<file path="src/rtl/aes_ctrl_pkg.sv">
// Shared constants, state encoding and Rcon helper for the AES round sequencer.
// The ERR state exists only when AES_WATCHDOG_EN is defined.
package aes_ctrl_pkg;

    localparam int NUM_ROUNDS   = 10;
    localparam int ROUND_CYCLES = 21;

    localparam logic [7:0] RCON_INIT  = 8'h01;
    localparam logic [7:0] RCON_POLY  = 8'h1B;
    localparam logic [3:0] LAST_ROUND = 4'(NUM_ROUNDS);

    typedef enum logic [2:0] {
        IDLE,
        LOAD,
        RUN,
        DONE
`ifdef AES_WATCHDOG_EN
        ,
        ERR
`endif
    } state_t;

    // GF(2^8) doubling: Rcon(i+1) = xtime(Rcon(i))
    function automatic logic [7:0] xtime(input logic [7:0] ValxD);
        return {ValxD[6:0], 1'b0} ^ (ValxD[7] ? RCON_POLY : 8'h00);
    endfunction

endpackage

</file>
<file path="src/rtl/aes_rcon_gen.sv">
// Round-constant register: cleared by reset or ClearxSI, loaded with RCON_INIT,
// advanced by xtime once per completed round.
module aes_rcon_gen
    import aes_ctrl_pkg::*;
(
    input  logic       ClkxCI,
    input  logic       RstxRI,
    input  logic       ClearxSI,
    input  logic       InitxSI,
    input  logic       AdvancexSI,
    output logic [7:0] RconxDO
);

    logic [7:0] RconxDP;

    // NOTE: flops use non-blocking <= so every register samples pre-edge values.
    always_ff @(posedge ClkxCI) begin
        if (RstxRI || ClearxSI) begin
            RconxDP <= 8'h00;
        end else if (InitxSI) begin
            RconxDP <= RCON_INIT;
        end else if (AdvancexSI) begin
            RconxDP <= xtime(RconxDP);
        end
    end

    assign RconxDO = RconxDP;

endmodule

</file>
<file path="src/rtl/aes_round_ctrl.sv">
// Round-level sequencer for the serialized AES datapath.
// Optional watchdog and sticky error state enabled by defining AES_WATCHDOG_EN.
module aes_round_ctrl
    import aes_ctrl_pkg::*;
(
    input  logic       ClkxCI,
    input  logic       RstxRI,
    input  logic       InValidxSI,
    output logic       InReadyxSO,
    output logic       LoadxSO,
    output logic       CoreStartxSO,
    input  logic       CoreRoundEndxSI,
    output logic       LastRoundxSO,
    output logic [3:0] RoundxDO,
    output logic [7:0] RconxDO,
    output logic       BusyxSO,
    output logic       OutValidxSO,
    input  logic       OutReadyxSI,
    output logic       ErrorxSO
);

    state_t     StatexDP, StatexDN;
    logic [3:0] RoundxDP, RoundxDN;
    logic       RconInitxS, RconAdvxS, RconClrxS;
    logic       LastxS;

`ifdef AES_WATCHDOG_EN
    logic [4:0] CntxDP, CntxDN;
    logic       ErrxDP;
    logic       WdFaultxS;
`endif

    assign LastxS = (RoundxDP == LAST_ROUND);

`ifdef AES_WATCHDOG_EN
    // A round must end exactly ROUND_CYCLES cycles after it started; any end pulse
    // outside RUN is also a protocol violation.
    always_comb begin
        WdFaultxS = 1'b0;
        if (StatexDP == RUN) begin
            if (CoreRoundEndxSI) begin
                WdFaultxS = (CntxDP != 5'(ROUND_CYCLES - 1));
            end else begin
                WdFaultxS = (CntxDP == 5'(ROUND_CYCLES - 1));
            end
        end else if (StatexDP != ERR) begin
            WdFaultxS = CoreRoundEndxSI;
        end
    end

    always_comb begin
        CntxDN = CntxDP;
        if (StatexDP == LOAD) begin
            CntxDN = '0;
        end else if (StatexDP == RUN) begin
            CntxDN = CoreRoundEndxSI ? 5'd0 : CntxDP + 5'd1;
        end
    end
`endif

    // NOTE: every output of this block gets a default first so no latch is inferred.
    always_comb begin
        StatexDN     = StatexDP;
        RoundxDN     = RoundxDP;
        RconInitxS   = 1'b0;
        RconAdvxS    = 1'b0;
        RconClrxS    = 1'b0;
        InReadyxSO   = 1'b0;
        LoadxSO      = 1'b0;
        CoreStartxSO = 1'b0;
        BusyxSO      = 1'b0;
        OutValidxSO  = 1'b0;

        case (StatexDP)
            IDLE: begin
                InReadyxSO = 1'b1;
                if (InValidxSI) StatexDN = LOAD;
            end
            LOAD: begin
                LoadxSO      = 1'b1;
                CoreStartxSO = 1'b1;
                BusyxSO      = 1'b1;
                RoundxDN     = 4'd1;
                RconInitxS   = 1'b1;
                StatexDN     = RUN;
            end
            RUN: begin
                BusyxSO = 1'b1;
                if (CoreRoundEndxSI) begin
                    if (LastxS) begin
                        StatexDN = DONE;
                    end else begin
                        RoundxDN  = RoundxDP + 4'd1;
                        RconAdvxS = 1'b1;
                    end
                end
            end
            DONE: begin
                OutValidxSO = 1'b1;
                if (OutReadyxSI) begin
                    InReadyxSO = 1'b1;
                    if (InValidxSI) begin
                        StatexDN = LOAD;
                    end else begin
                        StatexDN  = IDLE;
                        RoundxDN  = '0;
                        RconClrxS = 1'b1;
                    end
                end
            end
`ifdef AES_WATCHDOG_EN
            ERR: StatexDN = ERR;
`endif
            default: StatexDN = IDLE;
        endcase

`ifdef AES_WATCHDOG_EN
        // A fault freezes round bookkeeping; only reset leaves ERR.
        if (WdFaultxS) begin
            StatexDN   = ERR;
            RoundxDN   = RoundxDP;
            RconInitxS = 1'b0;
            RconAdvxS  = 1'b0;
            RconClrxS  = 1'b0;
        end
`endif
    end

    always_ff @(posedge ClkxCI) begin
        if (RstxRI) begin
            StatexDP <= IDLE;
            RoundxDP <= '0;
        end else begin
            StatexDP <= StatexDN;
            RoundxDP <= RoundxDN;
        end
    end

`ifdef AES_WATCHDOG_EN
    always_ff @(posedge ClkxCI) begin
        if (RstxRI) begin
            CntxDP <= '0;
            ErrxDP <= 1'b0;
        end else begin
            CntxDP <= CntxDN;
            ErrxDP <= ErrxDP | WdFaultxS;
        end
    end

    assign ErrorxSO = ErrxDP;
`else
    assign ErrorxSO = 1'b0;
`endif

    aes_rcon_gen u_rcon_gen (
        .ClkxCI     (ClkxCI),
        .RstxRI     (RstxRI),
        .ClearxSI   (RconClrxS),
        .InitxSI    (RconInitxS),
        .AdvancexSI (RconAdvxS),
        .RconxDO    (RconxDO)
    );

    assign RoundxDO     = RoundxDP;
    assign LastRoundxSO = (StatexDP == RUN) && LastxS;

endmodule

</file>
<file path="config.mk">
export PLATFORM = ihp-sg13g2
export DESIGN_NAME = aes_round_ctrl
export DESIGN_NICKNAME = d
export VERILOG_FILES = /design/src/rtl/aes_ctrl_pkg.sv /design/src/rtl/aes_rcon_gen.sv /design/src/rtl/aes_round_ctrl.sv
export SDC_FILE = /design/constraint.sdc
export NUM_CORES = 1
export LEC_CHECK = 0
export BUFFER_PORTS_ARGS = -buffer_cell sg13g2_buf_1
export CAP_MARGIN = 0
export CORE_MARGIN = 22
export CORE_UTILIZATION = 35
export DETAILED_ROUTE_END_ITERATION = 10
export HOLD_SLACK_MARGIN = 0.05
export SYNTH_ARGS = -nofsm -noshare
export SYNTH_HDL_FRONTEND = slang
export SYNTH_SLANG_ARGS = --single-unit
export TNS_END_PERCENT = 10
</file>
<file path="constraint.sdc">
create_clock -name ClkxCI -period 1.47 [get_ports ClkxCI]
set_input_delay 0.2205 -clock ClkxCI [delete_from_list [all_inputs] [get_ports ClkxCI]]
set_output_delay 0.2205 -clock ClkxCI [all_outputs]
set_load 0.02 [all_outputs]
</file>
After elaboration in Yosys (flattened, before gate mapping)
Index checks and enable logic that the tools add are counted. Widths: inputs -> output; s select.

$add $sub $neg: 1. Equality and inequality tests: 10. Muxes and demuxes: 25. Bitwise operators: 1. Reduce and logical (&&, ||, !) cells: 9.

Operators with widths (number): $mux 4 (4); $mux 1 (13); $mux 3 (4); $ne 2x2->1 const B (6); $pmux 3 s4 (1); $pmux 4 s3 (1); $xor 8x5->8 (1); $eq 3x2->1 const B (2); $mux 5 (1); $reduce_and 5->1 (1); $add 4x1->4 const B (1); $eq 4x4->1 const B (1); $reduce_and 4->1 (1); $reduce_or 2->1 (2); $eq 3x1->1 const B (1); $logic_not 3->1 (1); $reduce_bool 3->1 (1); $pmux 1 s2 (1); $reduce_bool 2->1 (1); $logic_and 1x1->1 (1); $logic_or 1x1->1 (1).

Register bits: 15. Input bits: 5. Output and inout bits: 19. Word-level logic and storage cells: 50.

Logic depth before layout (Yosys ltp)
Gate-level depths: netlist of run 1.

Depth in word-level cells: 6. Mapped depth: 5. Depth with buffers taken out: 4.

Modules after synthesis
From an unflattened synthesis of run 1, not the netlist that was laid out.

Cell total of the unflattened synthesis: 92. Area total of the unflattened synthesis: 1433.4 µm².

Modules (own cells, without submodules): aes_round_ctrl (instances 1, cells each 56, area an instance 736.6 µm², seq. area each 293.9 µm²); aes_rcon_gen (instances 1, cells each 36, area an instance 696.7 µm², seq. area each 391.9 µm²).

Least setup slack after synthesis of run 1
OpenSTA, ideal clock, no wires.

Path type: flip-flop to flip-flop. Start point: register RoundxDP[1], in the netlist RoundxDO[1]. End point: register RoundxDP[1], in the netlist RoundxDO[1]. Library setup time: 0.138 ns. Data arrival time: 0.825 ns. Data required time: 1.332 ns. Path slack: 0.507 ns. Stages on the path, launching flop included: 6. Buffers on the path: 1. Clock period less this slack: 0.963 ns. Path through: dfrbpq_1 -> nor2b_2 -> a21o_1 -> buf_8 -> nand2_2 -> a221oi_1.

Word-level cells in the longest chain between the ends: 4. Elaborated cells on any way between the ends: 7. Those cells by class: 1 x add/sub; 2 x eq/ne; 3 x mux; 1 x reduce/logical.

RTL lines: start: declaration (line aes_round_ctrl.sv:23) `logic [3:0] RoundxDP, RoundxDN;`; start signal: assignment (line aes_round_ctrl.sv:135) `RoundxDP <= RoundxDN;`; $add 4x1->4 (line aes_round_ctrl.sv:93) `RoundxDN = RoundxDP + 4'd1;`; $mux 4 (line aes_round_ctrl.sv:90) `if (LastxS) begin`; $mux 4 (line aes_round_ctrl.sv:89) `if (CoreRoundEndxSI) begin`; $pmux 4 s3 (line aes_round_ctrl.sv:74) `case (StatexDP)`.

Several ways; a longest one is shown, not always the timed one. The select of a mux whose other input is x is not followed. A chain may end at the register's enable or synchronous reset.

Worst setup path in the final report of run 1
Start point: register StatexDP[1]. End point: output LastRoundxSO.

Word-level cells in the longest chain between the ends: 2.

RTL lines: start: declaration (line aes_round_ctrl.sv:22) `state_t StatexDP, StatexDN;`; start signal: assignment (line aes_round_ctrl.sv:134) `StatexDP <= StatexDN;`; $eq 3x2->1 (line aes_round_ctrl.sv:165) `assign LastRoundxSO = (StatexDP == RUN) && LastxS;`; $logic_and 1x1->1 (line aes_round_ctrl.sv:165); end: declaration (line aes_round_ctrl.sv:13) `output logic LastRoundxSO,`.

No other way between the ends.

==> results.txt, run 1 <==
Gate family responsible for the most delay along the worst path: simple AND/OR/NAND/NOR gates. The power density over the cells is 451.4 nW/um^2, and the initial antenna violation count is 0. Total of fill cells in the finished design: 268. Among all flip-flop cells after synthesis, the most frequent one is dfrbpq_1.

The clock passes through at most 2 buffers. The logs give 0.09321 for the global routing usage on Metal2 and 689.5 um^2 for the area used by multi-input combinational logic. For this run, design rule violations remaining after detail routing come to 0. The area share of the largest cell type after synthesis is 0.4701, and the sum of negative setup slack is 0 ps. The run gives 0 as the number of setup buffers added after CTS. The path class of the tightest hold or removal check is in2reg. The run finished with clean final reports. The clock input transition at the sequential cells of the worst setup and hold paths came out at 80 ps.

The worst path needs 1262 ps of the cycle, external delays included. The maximum number of pins on one net before global-route repair came out at 9. Averaged over all synthesized cells, the footprint is 15.36 um^2. The global routing usage on Metal3 is 0.04745, and the number of hold violations in the final report is 0. The run gives 0 as the number of tap instances.

TritonCTS built the clock tree. The worst setup path is captured at an output pin. In the post-route analysis, the smallest setup slack over all paths is 208.3 ps. The post-synthesis sequential area ratio came out at 0.4701. The run gives 1 as the number of H-tree branching levels.

Including well taps, the total number of placed cells is 129. The max-slew headroom at the worst pin was 0.9134; the count of antenna-violating nets left after detailed routing was 0. The tools report the effective utilization at floorplan as 0.3750. The finished layout holds 132 standard cells, fillers aside. The count of hold-fix buffers inserted at cts was 0; the arrival time of data at the critical path endpoint was 1040 ps. The average detailed-routed wire length per instance was 20.12 um; the share of final-layout standard cells stronger than drive strength 1 was 0.06061. The number of max-capacitance violations reported is 0.

Summing all flip-flop and latch instances after layout gives 685.8 um^2. Row generation in the floorplan step produced 16 rows. The worst-case IR drop observed on VDD is 0.002199 V. The type of origin of the critical path was a flip-flop. Across all layers, the routed design uses 676 vias. The number of cells upsized or downsized after cts was 0. The congestion estimate from routability-driven global placement came to 0.4770. The run gives 3890 um^2 as the core area. Sorting the synthesized cells by area gives the leading types as dfrbpq_1 47%, nand2_1 6.0%, nor2_1 5.0%, o21ai_1 5.0%, a21oi_1 4.4%. For the clock skew after layout, the log shows 2.579 ps.

The tools report the Metal4 layer usage reported by global route as 0. Origin of the worst min-delay path: OutReadyxSI. The height of the die came out at 108.6 um. The combinational fraction of design power was 0.134. The leading cell type in the layout, fill and taps excluded was buf_1. The cell taking the most area after synthesis was dfrbpq_1. The startpoint of the worst setup timing path was StatexDP[1]$_SDFFE_PP0P_. Data on the critical path is required at its endpoint by 1250 ps. Derived from the worst setup path, the maximum achievable clock frequency is 792.6 MHz. Area of the die: 11,790 um^2. Dividing the detail-routed via count by the number of cells gives 5.121. Summed over all nets, the half-perimeter wirelength after detailed placement is 2141 um. The final-report setup violation count is 0, and the top-level I/O count is 24. Relative to the synthesized area, the layout overhead comes to 17.16%. The netlist area before placement was 1459 um^2; the post-placement setup slack was 374.7 ps. Setup repair after global routing left no endpoint under its margin. The first global-routing pass estimated 4478 um of wire. The number of detailed-route iterations in the first pass is 4, and the final critical-path share of the clock period is 0.8583. The cell at the root of the clock tree was buf_2. Slew at the pin with the worst max-slew slack: 217.2 ps. The total routing usage reported by global routing is 0.03363, and the diode insertion count for antenna repair is 0. Counting every sink on the clock net gives 14. The signal on the critical path passes through inv_1 -> nor2_1 -> and3_1 -> buf_1. The violation count after the first detailed-route iteration is 27. Cell with the largest stage delay on the worst path: dfrbpq_1. The top fanout value on the critical path is 8, and the wire length reported by the detailed router is 2656 um. The run gives 1 as the number of warnings printed during yosys synthesis. The overall die width was 108.6 um.

The count of input and output buffers was 22. The startpoint identified for the worst register-to-register timing path is RoundxDO[1]$_SDFFE_PP0P_. Max-fanout violation count: 0.

The tools report the remaining global-route overflow as 0. At the end of the flow, the number of nets in the layout was 139. At the later pin of the worst-skew pair, clock insertion delay measures 170 ps. Share of total power in the clock network: 0.152. The library cells used most frequently in the layout, excluding fill and tap cells, are 25 x buf_1, 14 x dfrbpq_1, 14 x tiehi. In this run the most used layer during global routing was Metal2.

The longest individual stage delay on the worst path came out at 290 ps. The run gives 713 as the via count of the first global-routing pass. On the final layout, the worst hold slack is 254.0 ps. For this design the static power due to leakage is 135.1 nW.

The analysis attributes to net switching a power of 0.0001583 W. The worst setup path is of the reg2out kind. The synthesized netlist contains 27 unique library cells.

The number of clock buffers added by TritonCTS is 3. Switching power share of the total: 0.2052. The design internal power is 0.0006131 W. The share of total power in sequential cells is 0.714.

Together, buffers and inverters on the worst path number 2. The synthesized flop and latch total was 14. The post-route core utilization was 0.4394; the final max-slew violation count was 0. Counting every instance in the synthesized netlist gives 95.
## cells in the mapped netlist, types with 2 or more instances
master	count
a21oi_1	7
and2_1	2
buf_1	2
dfrbpq_1	14
inv_1	3
mux2_1	2
nand2_1	12
nand3_1	4
nand3b_1	2
nor2_1	10
nor2b_1	7
nor2b_2	2
nor3_1	5
o21ai_1	8
xor2_1	3
## power by group through the flow
stage / logic [W] / registers, W / clock network, W
CTS: 0.000106 / 0.000550 / 0.000124
detailed placement: 0.000105 / 0.000563 / 0
global route: 0.000118 / 0.000550 / 0.000140
global placement: 0.000107 / 0.000562 / 0
finish: 0.000104 / 0.000551 / 0.000117
floorplan: 0.0000739 / 0.000564 / 0
## worst register-to-register path, stage by stage (launching register included)
cell	delay, ps
dfrbpq_1	260
nor2b_2	170
a21o_1	160
buf_1	170
nor2_1	60
nor4_1	150
## cell families (layout without fill, tap and decap cells)
group                     count (synthesis)  count (layout)  share of synthesized area
AOI/OAI and AO/OA                        18              18                     0.1219
xor gates and xnor gates                  3               3                    0.02985
buffers and inverters                     7              31                    0.04726
DFF                                      14              14                     0.4701
muxes                                     2               2                    0.02488
other                                     2              15                   0.009950
and+or+nand+nor                          49              49                     0.2960
## layer usage
layer | vias to the layer above | routed length (um)
Metal2 | 284 | 1577
Metal3 | 4 | 1065
Metal1 | 388 | -
Metal4 | 0 | 13
Metal5 | - | 0
## registers in the layout (all words and copies together), names as in the netlist
| register | flops |
|---|---|
| u_rcon_gen.RconxDO | 8 |
| RoundxDO | 4 |
| StatexDP | 2 |
## per-stage QoR
stage | power [W] | cell area (um^2)
floorplan | 0.0006382 | 1553
global placement | 0.0006681 | 1682
detailed placement | 0.0006680 | 1682
CTS | 0.0007799 | 1709
global route | 0.0008080 | 1709
finish | 0.0007715 | 1709
## worst paths after layout
kind | end | slack, ps | depth (start not counted)
hold reg to reg | u_rcon_gen.RconxDO[6]$_SDFFE_PP0P_ | 320 | 2
hold / removal | StatexDP[1]$_SDFFE_PP0P_ | 250 | 4
setup / recovery | LastRoundxSO | 210 | 4
setup reg to reg | u_rcon_gen.RconxDO[0]$_SDFFE_PP0P_ | 360 | 5
## cell type report
| cell class | instances | share of cell area |
|---|---|---|
| inverter | 3 | 0.009554 |
| sequential | 14 | 0.4013 |
| timing repair buffer | 25 | 0.1062 |
| multi-input combinational | 72 | 0.4034 |
| tie | 15 | 0.06369 |
| clock buffer | 3 | 0.01592 |
Power figures use the tool's default switching activity.
==> run 2, diff against run 1 <==
--- a/config.mk
+++ b/config.mk
@@ -5,7 +5,7 @@
 export SDC_FILE = /design/constraint.sdc
 export NUM_CORES = 1
 export LEC_CHECK = 0
-export BUFFER_PORTS_ARGS = -buffer_cell sg13g2_buf_1
+export BUFFER_PORTS_ARGS = -buffer_cell sg13g2_buf_4
 export CAP_MARGIN = 0
 export CORE_MARGIN = 22
 export CORE_UTILIZATION = 35
==> results.txt, run 2 (same netlist as run 1, synthesis figures left out) <==
Type of origin of the critical path: a flip-flop (unchanged). The flow ran to the end, and the final reports show no timing, DRC or antenna violations. For the placed instance count, the log shows 129 (unchanged). The cell count of the worst reg-to-reg path works out to 5 (unchanged).

The clock skew after layout is 7.199 ps (was 2.579 ps), and the number of detailed-route iterations in the first pass is 4 (unchanged). The logs give 0 (unchanged) for the number of max-capacitance violations reported and 424.5 ps (was 374.7 ps) for the post-placement setup slack. The remaining global-route overflow came out at 0 (unchanged).

The tools report the total of fill cells in the finished design as 230 (was 268). Leading cell type in the layout, fill and taps excluded: buf_4 (was buf_1). The tools report the peak supply drop as 0.001593 V (was 0.002199 V). The count of antenna-violating nets left after detailed routing was 0 (unchanged); the share of final-layout standard cells stronger than drive strength 1 was 0.2273 (was 0.06061).

The tools report the total routing usage reported by global routing as 0.03346 (was 0.03363). The hold-critical path depth was 2 (was 4); the wire length reported by the detailed router was 2721 um (was 2656 um). Top fanout value on the critical path: 8 (unchanged).

Path type of the worst min-delay path: in2reg (unchanged). The power density over the cells came out at 426.5 nW/um^2 (was 451.4 nW/um^2). For the final max-slew violation count, the log shows 0 (unchanged).

The post-route core utilization is 0.4804 (was 0.4394). Number of vias per cell: 5.220 (was 5.121). For the clock sink total, the log shows 14 (unchanged). TritonCTS built the clock tree. For the overall via count from detail_route, the log shows 689 (was 676).

The area used by multi-input combinational logic was 689.5 um^2 (unchanged); the average detailed-routed wire length per instance was 20.61 um (was 20.12 um). The effective utilization at floorplan came out at 0.3750 (unchanged). The overall die width is 108.6 um (unchanged), and the number of setup buffers added after CTS is 0 (unchanged). The first-pass GRT wire length came out at 4399 um (was 4478 um). The required time at the worst-slack endpoint was 1250 ps (about the same); the count of hold-fix buffers inserted at cts was 0 (unchanged).

The end point of the most critical hold path is u_rcon_gen.RconxDO[0]$_SDFFE_PP0P_ (was StatexDP[1]$_SDFFE_PP0P_). The leakage component of the power came out at 137.5 nW (was 135.1 nW). Commonest cells after routing, fill and taps aside: 22 x buf_4, 14 x dfrbpq_1, 14 x tiehi (was 25 x buf_1, 14 x dfrbpq_1, 14 x tiehi).

For the count of nets after finishing, the log shows 139 (unchanged). The max-slew headroom at the worst pin came out at 0.9082 (was 0.9134). The number of hold violations in the final report is 0 (unchanged). The number of H-tree branching levels was 1 (unchanged); the clock insertion delay at the later pin of the skew report was 180 ps (was 170 ps). The number of buffers inserted during clock tree synthesis came out at 3 (unchanged).

The tools report the maximum number of pins on one net before global-route repair as 9 (unchanged). Area of the die: 11,790 um^2 (unchanged). The tools report the floorplan row count as 16 (unchanged). Setup repair after global routing left no endpoint under its margin. The type of destination of the critical path is an output pin (unchanged). The tools report the number of cells upsized or downsized after cts as 0 (unchanged). The clock input transition at the sequential cells of the worst setup and hold paths is 80 ps (about the same).

The count of non-filler cells in the finished layout is 132 (unchanged), and the slew at the pin with the worst max-slew slack is 230.2 ps (was 217.2 ps). Routability congestion estimate from global placement: 0.4766 (was 0.4770). The number of flip-flops under the largest register name came out at 8 (unchanged). The buffer depth of the longest clock path is 2 (unchanged), and the final-report setup violation count is 0 (unchanged). The via count of the first global-routing pass is 693 (was 713). The final worst-path setup slack was 202.0 ps (was 208.3 ps); the total power draw was 0.0007970 W (was 0.0007715 W). Area overhead of the layout relative to synthesis: 28.11% (was 17.16%). The count of input and output buffers was 22 (unchanged); the number of tap instances was 0 (unchanged).

The run gives 3890 um^2 (unchanged) as the core area. The tools report the origin of the worst min-delay path as RstxRI (was OutReadyxSI). The run gives 0 ps (unchanged) as the sum of negative setup slack.

The final critical-path share of the clock period works out to 0.8626 (was 0.8583). The arrival time of data at the critical path endpoint was 1050 ps (was 1040 ps); the top-level I/O count was 24 (unchanged). The category of the critical setup timing path was reg2out (unchanged). The diode insertion count for antenna repair was 0 (unchanged); the sequential cell area was 685.8 um^2 (unchanged). For the max-fanout violation count, the log shows 0 (unchanged).

Cell at the root of the clock tree: buf_2 (unchanged). For the HPWL after detailed placement, the log shows 2204 um (was 2141 um). Launch point of the worst reg-to-reg path: RoundxDO[1]$_SDFFE_PP0P_ (unchanged). The post-route DRC violation count is 0 (unchanged), and the height of the die is 108.6 um (unchanged). The worst reg2reg path endpoint is u_rcon_gen.RconxDO[1]$_SDFFE_PP0P_ (was u_rcon_gen.RconxDO[0]$_SDFFE_PP0P_). The fmax came out at 788.6 MHz (was 792.6 MHz). The final critical delay including setup and external delays came out at 1268 ps (was 1262 ps). The initial antenna violation count is 0 (unchanged). The violation count after the first detailed-route iteration is 67 (was 27), and the slack of the worst reg-to-reg path is 390 ps (was 360 ps).
==> run 2: changes by cell type in the layout (fill, tap and decap cells not counted) <==
cell,delta
buf_1,-22
buf_4,+22
==> run 2: worst max-delay path: stages (launching register included) <==
cell and delay, ps:
dfrbpq_1 290, inv_1 90, nor2_1 210, and3_1 180, buf_4 100
==> run 2: metal layers <==
metal / up-vias / wire length [um] / global-route usage
Metal2: 298 / 1608 / 0.09642
Metal3: 6 / 1094 / 0.04446
Metal4: 0 / 19 / 0
Metal1: 385 / - / -
Metal5: - / 0 / 0
==> run 2: worst max-delay path by stage <==
stage | slack [ps] | start | endpoint
after global placement | 430 | RoundxDO[1]$_SDFFE_PP0P_ | RoundxDO[3]$_SDFFE_PP0P_
after detailed placement | 420 | StatexDP[1]$_SDFFE_PP0P_ | LastRoundxSO
final | 200 | StatexDP[1]$_SDFFE_PP0P_ | LastRoundxSO
after CTS | 200 | StatexDP[1]$_SDFFE_PP0P_ | LastRoundxSO
after global routing | 70 | StatexDP[1]$_SDFFE_PP0P_ | LastRoundxSO
after floorplan | 510 | RoundxDO[1]$_SDFFE_PP0P_ | RoundxDO[1]$_SDFFE_PP0P_
==> run 2: report_power, final <==
group | switching [W] | internal [W]
Clock | 0.0000769 | 0.0000413
Combinational | 0.0000688 | 0.0000599
Sequential | 0.0000167 | 0.000533
==> run 2: final cells by class <==
cell class,count,area share
multi-input cells,72,0.3689
clock buffers,3,0.01456
tie cells,15,0.05825
flip-flops and latches,14,0.3670
inverters,3,0.008738
repair buffers,25,0.1825
==> run 2: through the flow <==
step	hold slack, ps	area, um^2
2_1_floorplan	273.2	1553
3_3_place_gp	290.4	1842
3_5_place_dp	296.8	1842
4_1_cts	169.4	1869
5_1_grt	160.2	1869
6_report	176.6	1869
